===== src/rtl/panda_risc_v_inst_buf.sv =====
// Instruction buffer between fetch and decode: circular FIFO with head pre-decode.
// Optional same-cycle bypass when empty: PANDA_RISC_V_INST_BUF_BYPASS_EN.
module panda_risc_v_inst_buf #(
  parameter int DEPTH = 4
) (
  input  logic                       clk,
  input  logic                       rst_n,
  input  logic                       flush,
  input  logic [31:0]                s_inst,
  input  logic [31:0]                s_pc,
  input  logic [63:0]                s_msg,
  input  logic                       s_valid,
  output logic                       s_ready,
  output logic [31:0]                m_inst,
  output logic [31:0]                m_pc,
  output logic [8:0]                 m_type,
  output logic [20:0]                m_jump_ofs_imm,
  output logic                       m_rs1_vld,
  output logic                       m_rs2_vld,
  output logic                       m_rd_vld,
  output logic [11:0]                m_csr_addr,
  output logic [31:0]                m_jump_target,
  output logic                       m_valid,
  input  logic                       m_ready,
  output logic [$clog2(DEPTH):0]     m_count
);

  localparam int AW = $clog2(DEPTH);

  logic [31:0] inst_mem [DEPTH];
  logic [31:0] pc_mem   [DEPTH];
  logic [44:0] msg_mem  [DEPTH];

  logic [AW:0]   wptr;
  logic [AW:0]   rptr;
  logic          full;
  logic          empty;
  logic          byp;
  logic          push;
  logic          pop;
  logic [31:0]   h_inst;
  logic [31:0]   h_pc;
  logic [44:0]   h_msg;
  logic          unused_msg;

  assign unused_msg = ^s_msg[63:45];

  assign full  = (wptr[AW] != rptr[AW]) &&
                 (wptr[AW-1:0] == rptr[AW-1:0]);
  assign empty = (wptr == rptr);

`ifdef PANDA_RISC_V_INST_BUF_BYPASS_EN
  assign byp = empty & s_valid & ~flush;
`else
  assign byp = 1'b0;
`endif

  assign s_ready = ~full;
  assign m_valid = ~empty | byp;
  // A bypassed word consumed this cycle never touches storage.
  assign push    = s_valid & ~full & ~(byp & m_ready);
  assign pop     = m_ready & ~empty;
  assign m_count = wptr - rptr;

  always_ff @(posedge clk or negedge rst_n) begin
    if (!rst_n) begin
      wptr <= '0;
      rptr <= '0;
    end else if (flush) begin
      wptr <= '0;
      rptr <= '0;
    end else begin
      if (push)
        wptr <= wptr + 1'b1;
      if (pop)
        rptr <= rptr + 1'b1;
    end
  end

  always_ff @(posedge clk or negedge rst_n) begin
    if (!rst_n) begin
      for (int i = 0; i < DEPTH; i++) begin
        inst_mem[i] <= '0;
        pc_mem[i]   <= '0;
        msg_mem[i]  <= '0;
      end
    end else if (push && !flush) begin
      inst_mem[wptr[AW-1:0]] <= s_inst;
      pc_mem[wptr[AW-1:0]]   <= s_pc;
      msg_mem[wptr[AW-1:0]]  <= s_msg[44:0];
    end
  end

  always_comb begin
    h_inst = inst_mem[rptr[AW-1:0]];
    h_pc   = pc_mem[rptr[AW-1:0]];
    h_msg  = msg_mem[rptr[AW-1:0]];
    if (byp) begin
      h_inst = s_inst;
      h_pc   = s_pc;
      h_msg  = s_msg[44:0];
    end
  end

  assign m_inst         = h_inst;
  assign m_pc           = h_pc;
  assign m_type         = h_msg[8:0];
  assign m_jump_ofs_imm = h_msg[29:9];
  assign m_rs1_vld      = h_msg[32];
  assign m_rs2_vld      = h_msg[31];
  assign m_rd_vld       = h_msg[30];
  assign m_csr_addr     = h_msg[44:33];
  assign m_jump_target  = h_pc +
    {{11{h_msg[29]}}, h_msg[29:9]};

endmodule


===== config.mk =====
export PLATFORM = ihp-sg13g2
export DESIGN_NAME = panda_risc_v_inst_buf
export DESIGN_NICKNAME = d
export VERILOG_FILES = /design/src/rtl/panda_risc_v_inst_buf.sv
export SDC_FILE = /design/constraint.sdc
export NUM_CORES = 1
export LEC_CHECK = 0
export BUFFER_PORTS_ARGS = -buffer_cell sg13g2_buf_2
export CORE_UTILIZATION = 45
export CTS_CLUSTER_DIAMETER = 100
export DETAILED_ROUTE_END_ITERATION = 8
export PLACE_DENSITY_LB_ADDON = 0.25
export RECOVER_POWER = 50
export REMOVE_ABC_BUFFERS = 1
export SLEW_MARGIN = 10
export SYNTH_ARGS = -nofsm -noshare
export SYNTH_HDL_FRONTEND = slang
export SYNTH_SLANG_ARGS = --single-unit

===== constraint.sdc =====
create_clock -name clk -period 2.5 [get_ports clk]
set_input_delay 0.375 -clock clk [delete_from_list [all_inputs] [get_ports clk]]
set_output_delay 0.375 -clock clk [all_outputs]
set_load 0.02 [all_outputs]

* Word-level counts from Yosys, hierarchy flattened
Index checks and enable logic that the tools add are counted.
** Word-level totals
- Memories kept :: 0
- Bits in latches :: 0
- Word-level logic and storage cells :: 56
- Bits in registers :: 442
- Memory bits (writable) :: 0
- ROM bits :: 0
** Cells by class
- Bitwise logic cells :: 6
- Shifts and indexed selects :: 0
- Muxes and demuxes :: 20
- Div/mod/pow operators :: 0
- Reductions and logical operators :: 6
- Multiply operators :: 0
- $lt $le $gt $ge :: 3
- Eq/ne operators :: 3
- $add $sub $neg :: 4
** Operator list (number)
- $bwmux 128 :: 2
- $bwmux 180 :: 1
- $mux 32 :: 5
- $mux 45 :: 3
- $bmux 32 s2 :: 2
- $bmux 45 s2 :: 1
- $demux 45 s2 :: 1
- $demux 32 s2 :: 1
- $add 32x32->32 :: 1
- $mux 3 :: 4
- $add 3x1->3 const B :: 2
- $ge 3x3->1 const B :: 2
- $not 2->3 :: 2
- $reduce_bool 2->1 :: 2
- $eq 3x3->1 :: 1
- $logic_and 1x1->1 :: 3
- $lt 3x1->1 const B :: 1
- $sub 3x3->3 :: 1
- $and 1x1->1 :: 2
- $eq 2x2->1 :: 1
- $not 1->1 :: 2
- $logic_not 1->1 :: 1
- $ne 1x1->1 :: 1

* Depth between registers and ports, before layout
Gate-level depths: netlist (run 1).
- Depth in word-level cells :: 6
- Gate-level depth with buffers :: 17
- Gate-level depth less buffers :: 11

* Least setup slack after synthesis (run 1)
OpenSTA, ideal clock, no wires.
- Kind :: register to output
- Start point :: reg rptr[0]
- End point :: out m_jump_target[24]
- Data arrival time :: 2.130 ns
- Cell stages (with the launch flop) :: 17
- Buffers on the path :: 5
- Setup slack :: -0.005 ns
- Required time :: 2.125 ns
- Cells stage by stage :: dfrbpq_1 buf_16 buf_16 mux4_1 or2_1 buf_1 a21o_1 a221oi_1 o21ai_1 nor3_2 a21o_2 and2_1 buf_8 and3_1 buf_4 mux2_1 xor2_1
** On the way
- Longest elaborated chain between the ends :: 5
** Ends and longest elaborated chain
- start: declaration :: line 35 : logic [AW:0] rptr;
- start signal: assignment :: line 76 : rptr <= rptr + 1'b1;
- $not 2->3 (not written as such) :: line 97 : h_msg = msg_mem[rptr[AW-1:0]];
- $bmux 45 s2 :: line 97
- $mux 45 (not written as such) (2 in a row) :: line 97
- via m_jump_ofs_imm[12] :: line 17 : output logic [20:0] m_jump_ofs_imm,
- $add 32x32->32 :: line 113 : assign m_jump_target = h_pc +
- end: declaration :: line 22 : output logic [31:0] m_jump_target,
The timed path passes the listed nets, and every way through them passes these cells. The select of a mux whose other input is x is not followed.

* Worst setup path in the final report (run 1)
- Start point :: reg rptr[0]
- End point :: out m_jump_target[26]
** On the way
- Longest elaborated chain between the ends :: 5
** Ends and longest elaborated chain (line)
- $not 2->3 (not written as such) * :: 96, 97
- $bmux 32 s2 / $bmux 45 s2 (equally long branches) :: 96, 97
- $mux 32 (not written as such) / $mux 45 (equally long branches) (2 in a row) :: 96, 97
- $add 32x32->32 * :: 113
Every way passes the cells marked *; elsewhere a longest branch is shown, timed or not. The select of a mux whose other input is x is not followed.

==> results of run 1 <==
[worst max path at each step]
stage                              endpoint  slack [ns]  cells past startpoint
final                     m_jump_target[26]       -0.45                     14
after global routing      m_jump_target[16]       -0.67                     15
after CTS                 m_jump_target[26]       -0.46                     15
after detailed placement  m_jump_target[16]       -0.25                     15
after global placement    m_jump_target[16]       -0.24                     15
after floorplan               inst_mem[100]       -9.66                      6
[state kept, by name (all words and copies together), names as in the netlist]
signal	cells
msg_mem	180
inst_mem	128
pc_mem	128
rptr	3
wptr	3
[power by group]
part / total (mW) / internal [mW] / switching, mW
sequential: 12.8 / 12.2 / 0.655
combinational: 7.53 / 3.96 / 3.57
clock: 5.86 / 3.83 / 2.02
total: 26.2 / 20.0 / 6.24
[worst max-delay path: cells and delay by family (launching register included)]
kind / cells / cell delay [ns]
buffers and inverters: 3 / 0.41
XOR/XNOR: 1 / 0.14
multiplexers: 1 / 0.28
flip-flops: 1 / 0.21
AO/OA/AOI/OAI: 5 / 0.64
AND/OR/NAND/NOR: 4 / 0.62
[cell type report]
type                            count  area (sq um)
Fill cell                        4203         38200
Sequential cell                   442         21700
Multi-Input combinational cell    819         15100
Timing Repair Buffer              624          5660
Clock buffer                       66          2990
Inverter                           15          81.6
[layer usage]
metal / share of wire / global-route usage
Metal3: 0.45 / 0.142
Metal4: 0.0070 / 0
Metal5: 0 / 0
Metal2: 0.54 / 0.217
[timing repair]
action / 4_1_cts / 5_1_grt
setup buffers: 25 / 13
pin swaps: 15 / 32
endpoints found under the setup margin: 55 / 39
resized for setup: 25 / 26
[cell usage after synthesis, drive strengths merged (3+ instances only)]
| cell | number |
|---|---|
| buf | 141 |
| nand2 | 25 |
| dfrbpq | 442 |
| a221oi | 7 |
| xor2 | 21 |
| a22oi | 7 |
| or3 | 3 |
| and2 | 14 |
| mux2 | 438 |
| a21o | 8 |
| or2 | 9 |
| inv | 15 |
| nand2b | 6 |
| nor2 | 35 |
| nor4 | 6 |
| o21ai | 19 |
| nand3b | 3 |
| mux4 | 109 |
| nand3 | 21 |
| nor3 | 9 |
| nor2b | 6 |
| or4 | 3 |
| xnor2 | 39 |
| a21oi | 22 |
| and3 | 7 |
[metrics by stage]
step	hold slack (ns)	setup slack, ns
2_1_floorplan	0.300	-9.66
3_3_place_gp	0.308	-0.236
3_5_place_dp	0.309	-0.254
4_1_cts	0.240	-0.463
5_1_grt	0.242	-0.669
6_report	0.300	-0.447
[logic make-up (layout without fill, tap and decap cells)]
family / after synthesis / after routing / synth area share
AOI/OAI and AO/OA: 63 / 63 / 0.0172
xor gates and xnor gates: 60 / 60 / 0.0227
buffers and inverters: 156 / 705 / 0.0437
DFF: 442 / 442 / 0.565
muxes: 547 / 547 / 0.316
and+or+nand+nor: 149 / 149 / 0.0360
==> run metrics, run 1 <==
status=complete, but fails checks; failing checks=negative setup slack; max-fanout violation count=0; overall routed net length=73,200 microns; Largest stage delay, worst path=0.28 ns; dpl cells=1,862; ANT nets after route=0; CTS tree=done; first-pass GRT wire length=111,000 microns; Worst-Margin Slew=0.442 ns; Max-Cap Viols=0; Seq/Total Area, Yosys=0.565; Max H-tree Level=3; CP Capture Type=output port; Tapcells=0; fin nets=2,100; Worst EP arrival=2.57 ns; Hold Buf Count CTS=0; dpl cell area=0.0419 sq mm; num ports=279; Synth Cell Area=0.0383 sq mm; post-DP HPWL=55,500 microns; WS Path Type=flop to output port; HP Class=input pin to flop; vias per cell=6.62; Final WS setup=-0.447 ns; number of port buffers=259; clk buf depth=3; Pwr Density=577 mW/mm^2; Initial Utilization=0.458; final worst path period share=1.18; wire length on Metal2=39,800 microns; Rel. slew slack=0.824; 1st-pass router iterations=4; die height=327 microns; CTS clk-pin slew, worst paths=0.02 ns; n_diodes=0; worst reg2reg endpoint=msg_mem[155]; Mapped Avg Cell Area=27.1 sq um; Post-Synthesis Cells=1,417; leak pwr=2760 nW; CTS root buf=buf_16; Fin Clk Skew=0.00734 ns; final-report hold violation count=0; Critical R2R Launch=rptr[1]; CP Max Fanout=7; commonest non-fill, non-tap cell in the layout=dfrbpq_1; DR WL Metal4=516 microns; Synth area leaders=dfrbpq_1 (56%), mux2_1 (21%), mux4_1 (11%); vias in the first global route=14.8k; post-route cell area=0.0455 sq mm; GR Util All Layers=0.0881; CP required=2.12 ns; final-report setup violation count=24; Critical-path top delay cell=mux4_1; Tot Pwr=26.2 mW; Synth Flop Type=dfrbpq_1; Finished Layout Cells=1,966; total core area=0.0837 sq mm; remaining global-route overflow=0; largest net degree at the start of global routing=9; Period minus WS final=2.95 ns; Yosys cell types=38; most frequent cells in the layout=dfrbpq_1 (441), mux2_1 (438), buf_2 (299); Worst setup SP type=flop; FMAX=339 MHz; min-delay src=s_inst[29]; global placement routability congestion=0.517; Seq cells post-synth=442; R2R depth=10; initial antenna violation count=0; Row Count=76; Synth area leader=dfrbpq_1; flop2flop setup slack=0.42 ns; DRC violations left=0; Layout Area Growth over Synthesis=18.6%; Synth top area share=0.565; WL/cell=37.2 microns; DIE WIDTH=327 microns; share of layout cells above drive strength 1=0.218; yosys warns=1; total CTS buffers=65; RSZ-0062 raised after global routing=yes; Post-Route Setup TNS=-7.31 ns; Final Max Tran Viols=0; Iter 0 DRT Violations=467; Post-Route Utilization=0.543; total number of vias=13.0k; worst vdd ir=6.68 mV; Metal3 WL=32,900 microns; hold path cells=2; worst path cell trace=buf_4 > mux4_1 > a22oi_1 > nand3_1 > a221oi_1 > buf_2 > nand3b_1 > a221oi_1 > or3_2 > a21oi_2 > nor3_2 > o21ai_1 > xor2_1 > buf_2; CP Launch Point=rptr[0]; Sink Count=442; Hold EP=inst_mem[93]; clock latency on the worst-skew pair=0.29 ns; die area=0.107 sq mm
Power figures use the tool's default switching activity.
==> run 2: changes to the inputs <==
CORE_UTILIZATION = 30   (was 45)
SETUP_SLACK_MARGIN = 0.15   (was default)
==> run 2 against run 1 <==
The run ends with max-fanout violations, negative setup slack unresolved; power rose by 6.5%; clock skew rose by 0.022 ns; non-clock buffer count rose by 65; via count rose by 3.2%; fmax fell by 4.6%; register-to-register slack got worse by 0.45 ns; utilization fell by 17 points; final cell count rose by 4.4%; critical path depth rose by 4; worst hold slack got worse by 0.070 ns; sequential power barely moved.
==> run metrics, run 2 (synthesized netlist as in run 1, its figures left out) <==
status=complete, but fails checks; failing checks=max-fanout violations, negative setup slack; Final WS setup=-0.590 ns (-0.143 ns); remaining global-route overflow=0 (unchanged); Max H-tree Level=4 (+1); die height=392 microns (+20%); worst vdd ir=7.04 mV (+5.3%); Max-Cap Viols=0 (unchanged); post-DP HPWL=61,900 microns (+12%); Worst EP arrival=2.71 ns (+0.14 ns); max-fanout violation count=1 (+1); leak pwr=5360 nW (+94%); dpl cells=1,927 (+3.5%); Rel. slew slack=0.842 (+0.0182); WHS=0.231 ns (-0.0696 ns); total number of vias=13.4k (+3.2%); CTS root buf=buf_16; Final Max Tran Viols=0 (unchanged); final worst path period share=1.24 (+0.0571); HP Class=input pin to flop; die area=0.154 sq mm (+44%); DIE WIDTH=392 microns (+20%); overall routed net length=82,200 microns (+12%); DRC violations left=0 (unchanged); Place WS=-0.454 ns (-0.200 ns); CP Max Fanout=8 (+1); worst path cell trace=buf_16 > buf_16 > buf_8 > mux4_1 > xnor2_1 > nor3_2 > buf_1 > a221oi_1 > o21ai_1 > buf_4 > nor3_2 > a21o_2 > and2_2 > buf_8 > buf_16 > mux2_1 > xor2_1 > buf_2; number of port buffers=259 (unchanged); largest net degree at the start of global routing=17 (+8); clock latency on the worst-skew pair=0.35 ns (+0.06 ns); WL/cell=40.1 microns (+7.6%); most frequent cells in the layout=dfrbpq_1 (441), mux2_1 (438), buf_1 (370); Sink Count=442 (unchanged); Fin Clk Skew=0.0290 ns (+0.0216 ns); RSZ-0062 raised after global routing=yes; dpl cell area=0.0425 sq mm (+1.4%); area of the multi-input gates=0.0151 sq mm (about the same); CTS clk-pin slew, worst paths=0.02 ns (about the same); 1st-pass router iterations=4 (unchanged); Initial Utilization=0.302 (-0.156); Largest stage delay, worst path=0.27 ns (about the same); Tapcells=0 (unchanged); Post-Route Setup TNS=-11.11 ns (-3.80 ns); largest registers=msg_mem x180, inst_mem x128, pc_mem x128; vias in the first global route=15.3k (+3.4%); initial antenna violation count=1 (+1); commonest non-fill, non-tap cell in the layout=dfrbpq_1; clk buf depth=3 (unchanged); FMAX=324 MHz (-4.6%); fill count=7,662 (+82%); CP required=2.12 ns (about the same); num ports=279 (unchanged); Register Area=0.0217 sq mm (unchanged); Pwr Density=597 mW/mm^2 (+3.5%); first-pass GRT wire length=121,000 microns (+9.0%); share of layout cells above drive strength 1=0.213 (-0.00525); Hold Buf Count CTS=0 (unchanged); WS Path Type=flop to output port; GR Util All Layers=0.0690 (-0.0191); final-report hold violation count=0 (unchanged); Worst-Margin Slew=0.397 ns (-0.0457 ns); Period minus WS final=3.09 ns (+0.143 ns); final-report setup violation count=36 (+50%); post-route cell area=0.0468 sq mm (+2.9%); ANT nets after route=0 (unchanged); CTS tree=done; total CTS buffers=75 (+15%); Critical-path top delay cell=mux4_1; Layout Area Growth over Synthesis=22.1%; vias per cell=6.54 (-1.1%); Top reg by flops=msg_mem; fin nets=2,175 (+3.6%); total core area=0.127 sq mm (+52%); Row Count=94 (+24%); Iter 0 DRT Violations=488 (+4.5%); global placement routability congestion=0.520 (+0.54%); n_diodes=0 (unchanged); crit-path most repeated cell=buf_16; Worst setup SP type=flop; Finished Layout Cells=2,052 (+4.4%); max FFs per register=180 (unchanged); CP Capture Type=output port
[run 2: repair_timing]
action / 4_1_cts / 5_1_grt
resized for setup: 45 / 21
setup buffers: 27 / 11
setup endpoints to repair: 219 / 251
pin swaps: 30 / 24
[run 2: power by group]
group / total, mW / internal, mW / switching (mW)
Sequential: 12.8 / 12.2 / 0.649
Clock: 7.20 / 4.88 / 2.32
Combinational: 7.88 / 4.15 / 3.74
Total: 27.9 / 21.2 / 6.70
[run 2: layout make-up]
cell class              count  area share
multi-input cells         819       0.322
clock buffers              86      0.0815
clock inverters             1    0.000233
flip-flops and latches    442       0.463
inverters                  15     0.00174
repair buffers            689       0.131
[run 2: through the flow]
| step | power, mW | utilization |
|---|---|---|
| 2_1_floorplan | 18.2 | - |
| 3_3_place_gp | 20.4 | 0.335 |
| 3_5_place_dp | 20.5 | 0.335 |
| 4_1_cts | 28.0 | 0.369 |
| 5_1_grt | 29.1 | 0.369 |
| 6_report | 27.9 | 0.369 |
[run 2: layer usage]
metal	track usage	wire, microns	vias up
Metal4	0.000191	419	0
Metal5	0	0	-
Metal3	0.117	38600	80
Metal1	-	-	6910
Metal2	0.162	43200	6439
[run 2: worst paths after layout]
check | startpoint | endpoint | slack [ns] | cells past startpoint
worst max-delay path | rptr[0] | m_jump_target[21] | -0.59 | 18
worst min-delay path | flush | rptr[0] | 0.23 | 2
worst max register to register | rptr[1] | inst_mem[126] | -0.03 | 11
worst min register to register | inst_mem[78] | inst_mem[78] | 0.31 | 1
max in group asynchronous | rst_n | msg_mem[49] | 0.88 | 5
min in group asynchronous | rst_n | pc_mem[62] | 0.59 | 2
[run 2: worst max-delay path, delay by kind of cell, from the launching register on]
family	cells	cell delay [ns]
and+or+nand+nor	3	0.36
AOI/OAI and AO/OA	3	0.43
buffers and inverters	8	0.73
xor gates and xnor gates	2	0.24
muxes	2	0.43
DFF	1	0.21
==> run 3: changes to the inputs <==
--- a/config.mk
+++ b/config.mk
@@ -10,5 +10,5 @@
 export CTS_CLUSTER_DIAMETER = 100
 export DETAILED_ROUTE_END_ITERATION = 8
-export PLACE_DENSITY_LB_ADDON = 0.25
+export PLACE_DENSITY = 0.44
 export RECOVER_POWER = 50
 export REMOVE_ABC_BUFFERS = 1
==> constraint.sdc (replaced) <==
create_clock -name clk -period 2.5 [get_ports clk]
set_input_delay 0.375 -clock clk [delete_from_list [all_inputs] [get_ports clk]]
set_output_delay 0.375 -clock clk [all_outputs]
set_load 0.05 [all_outputs]
==> run 3 against run 2 <==
The flow finishes with violations (negative setup slack); final cell count is 1.6% lower; via count is 1.1% lower; fmax is 1.6% higher; worst setup slack better by 0.048 ns; register-to-register slack worse by 0.06 ns; design area is 1.3% lower; routed wire length is 0.46% lower; global-route usage hardly changed; clock skew is 0.022 ns lower; sequential share of layout area is 0.61 points higher.
==> run metrics, run 3 (synthesized netlist as in run 1, its figures left out) <==
status=complete, but fails checks; failing checks=negative setup slack; vias in the first global route=15.4k (+0.63%); Finished Layout Cells=2,020 (-1.6%); 1st-pass router iterations=4 (unchanged); Worst-Margin Slew=0.464 ns (+0.0672 ns); Top reg by flops=msg_mem; FMAX=329 MHz (+1.6%); worst vdd ir=12.9 mV (+83%); dpl cell area=0.0426 sq mm (+0.29%); flop2flop setup slack=-0.09 ns (-0.06 ns); total CTS buffers=65 (-13%); Tapcells=0 (unchanged); vias per cell=6.58 (+0.48%); Initial Utilization=0.302 (unchanged); n_diodes=0 (unchanged); Pwr Density=623 mW/mm^2 (+4.4%); max-fanout violation count=0 (-1); most frequent cells in the layout=dfrbpq_1 (441), mux2_1 (438), buf_1 (357); CTS root buf=buf_16; ANT nets after route=0 (unchanged); clock latency on the worst-skew pair=0.29 ns (-0.06 ns); largest net degree at the start of global routing=9 (-8); CP Capture Type=output port; HP Class=input pin to flop; die area=0.154 sq mm (unchanged); final worst path period share=1.22 (-0.0193); Layout Area Growth over Synthesis=20.5%; dpl cells=1,929 (+0.10%); Max H-tree Level=3 (-1); remaining global-route overflow=0 (unchanged); Fin Clk Skew=0.00674 ns (-0.0222 ns); die height=392 microns (unchanged); GR Util All Layers=0.0686 (-0.000431); Iter 0 DRT Violations=341 (-30%); post-route cell area=0.0462 sq mm (-1.3%); Worst EP arrival=2.67 ns (-0.04 ns); clk buf depth=3 (unchanged); WS Path Type=flop to output port; final-report setup violation count=95 (+160%); overall routed net length=81,900 microns (-0.46%); total number of vias=13.3k (-1.1%); Max-Cap Viols=0 (unchanged); Critical-path top delay cell=mux4_1; Final WS setup=-0.542 ns (+0.0482 ns); Hold Buf Count CTS=0 (unchanged); Final Max Tran Viols=0 (unchanged); commonest non-fill, non-tap cell in the layout=dfrbpq_1; first-pass GRT wire length=122,000 microns (+0.56%); Period minus WS final=3.04 ns (-0.0482 ns); total core area=0.127 sq mm (unchanged); Metal3 WL=40,300 microns (+4.3%); R2R depth=11 (unchanged); global placement routability congestion=0.511 (-1.8%); Largest stage delay, worst path=0.25 ns (-0.02 ns); worst path cell trace=buf_8 > buf_8 > buf_16 > mux4_1 > buf_2 > buf_1 > a21o_1 > a221oi_1 > o21ai_1 > nor3_2 > a21o_2 > and2_2 > and3_2 > mux2_1 > xor2_1 > buf_8; CTS clk-pin slew, worst paths=0.03 ns (about the same); Place WS=-0.395 ns (+0.0590 ns); share of layout cells above drive strength 1=0.205 (-0.00801); DR WL Metal4=198 microns (-53%); Sink Count=442 (unchanged); Rel. slew slack=0.815 (-0.0268); max FFs per register=180 (unchanged); Row Count=94 (unchanged); leak pwr=5390 nW (+0.40%); wire length on Metal2=41,400 microns (-4.2%); DRC violations left=0 (unchanged); DIE WIDTH=392 microns (unchanged); WL/cell=40.5 microns (+1.1%); hold path cells=2 (unchanged); final-report hold violation count=0 (unchanged); Worst setup SP type=flop; CP required=2.12 ns (about the same); RSZ-0062 raised after global routing=yes; CTS tree=done; post-DP HPWL=62,400 microns (+0.75%); CP Max Fanout=7 (-1); largest registers=msg_mem x180, inst_mem x128, pc_mem x128; fin nets=2,152 (-1.1%); num ports=279 (unchanged); initial antenna violation count=1 (unchanged); crit-path most repeated cell=buf_8; number of port buffers=259 (unchanged)
## run 3: cell types whose count changed in the layout (fill, tap and decap cells not counted), moves of 2 or more
cell and delta:
a21oi_1 +2, a21oi_2 -2, buf_1 -13, buf_16 -19
buf_2 -34, buf_4 +13, buf_8 +20
## run 3: where the power goes
| part | switching (mW) | internal [mW] |
|---|---|---|
| Combinational | 5.30 | 4.69 |
| Sequential | 0.641 | 12.2 |
| Clock | 2.12 | 3.81 |
| Total | 8.07 | 20.7 |
## run 3: repair_timing
item,4_1_cts,5_1_grt
endpoints found under the setup margin,455,155
setup buffers,14,9
gates resized for setup,87,21
gates cloned,0,0
pin swaps,24,14
## run 3: path summary, 6_finish.rpt
kind | from | endpoint
max | rptr[0] | m_jump_target[24]
min | flush | wptr[0]
max reg2reg | rptr[0] | inst_mem[30]
min reg2reg | msg_mem[69] | msg_mem[69]
max in group asynchronous | rst_n | inst_mem[18]
min in group asynchronous | rst_n | rptr[1]
## run 3: stage by stage
stage	hold WS (ns)	total power [mW]	utilization	setup TNS (ns)
after global routing	0.188	29.9	0.364	-53.32
after global placement	0.308	22.1	0.336	-30.69
after CTS	0.177	28.9	0.364	-11.41
final	0.248	28.8	0.364	-11.26
after detailed placement	0.309	22.1	0.336	-22.08
after floorplan	0.300	19.8	-	-4057.07
## run 3: worst max-delay path: cells and delay by family (launching register included)
kind            cells  cell delay, ns
buf+inv             6            0.61
xor+xnor            1            0.14
mux                 2            0.36
flops               1            0.20
compound gates      4            0.63
simple gates        3            0.43
## run 3: layout make-up
cell class	count	area (sq um)
clock buffer	66	2970
inverter	15	81.6
fill	7717	80700
sequential	442	21700
multi-input combinational	819	15100
timing repair buffer	676	6390
clock inverter	2	12.7
## run 3: per-layer routing
| layer | share of wire | GRT usage |
|---|---|---|
| Metal2 | 0.51 | 0.153 |
| Metal3 | 0.49 | 0.123 |
| Metal4 | 0.0024 | 0 |
| Metal5 | 0 | 0 |
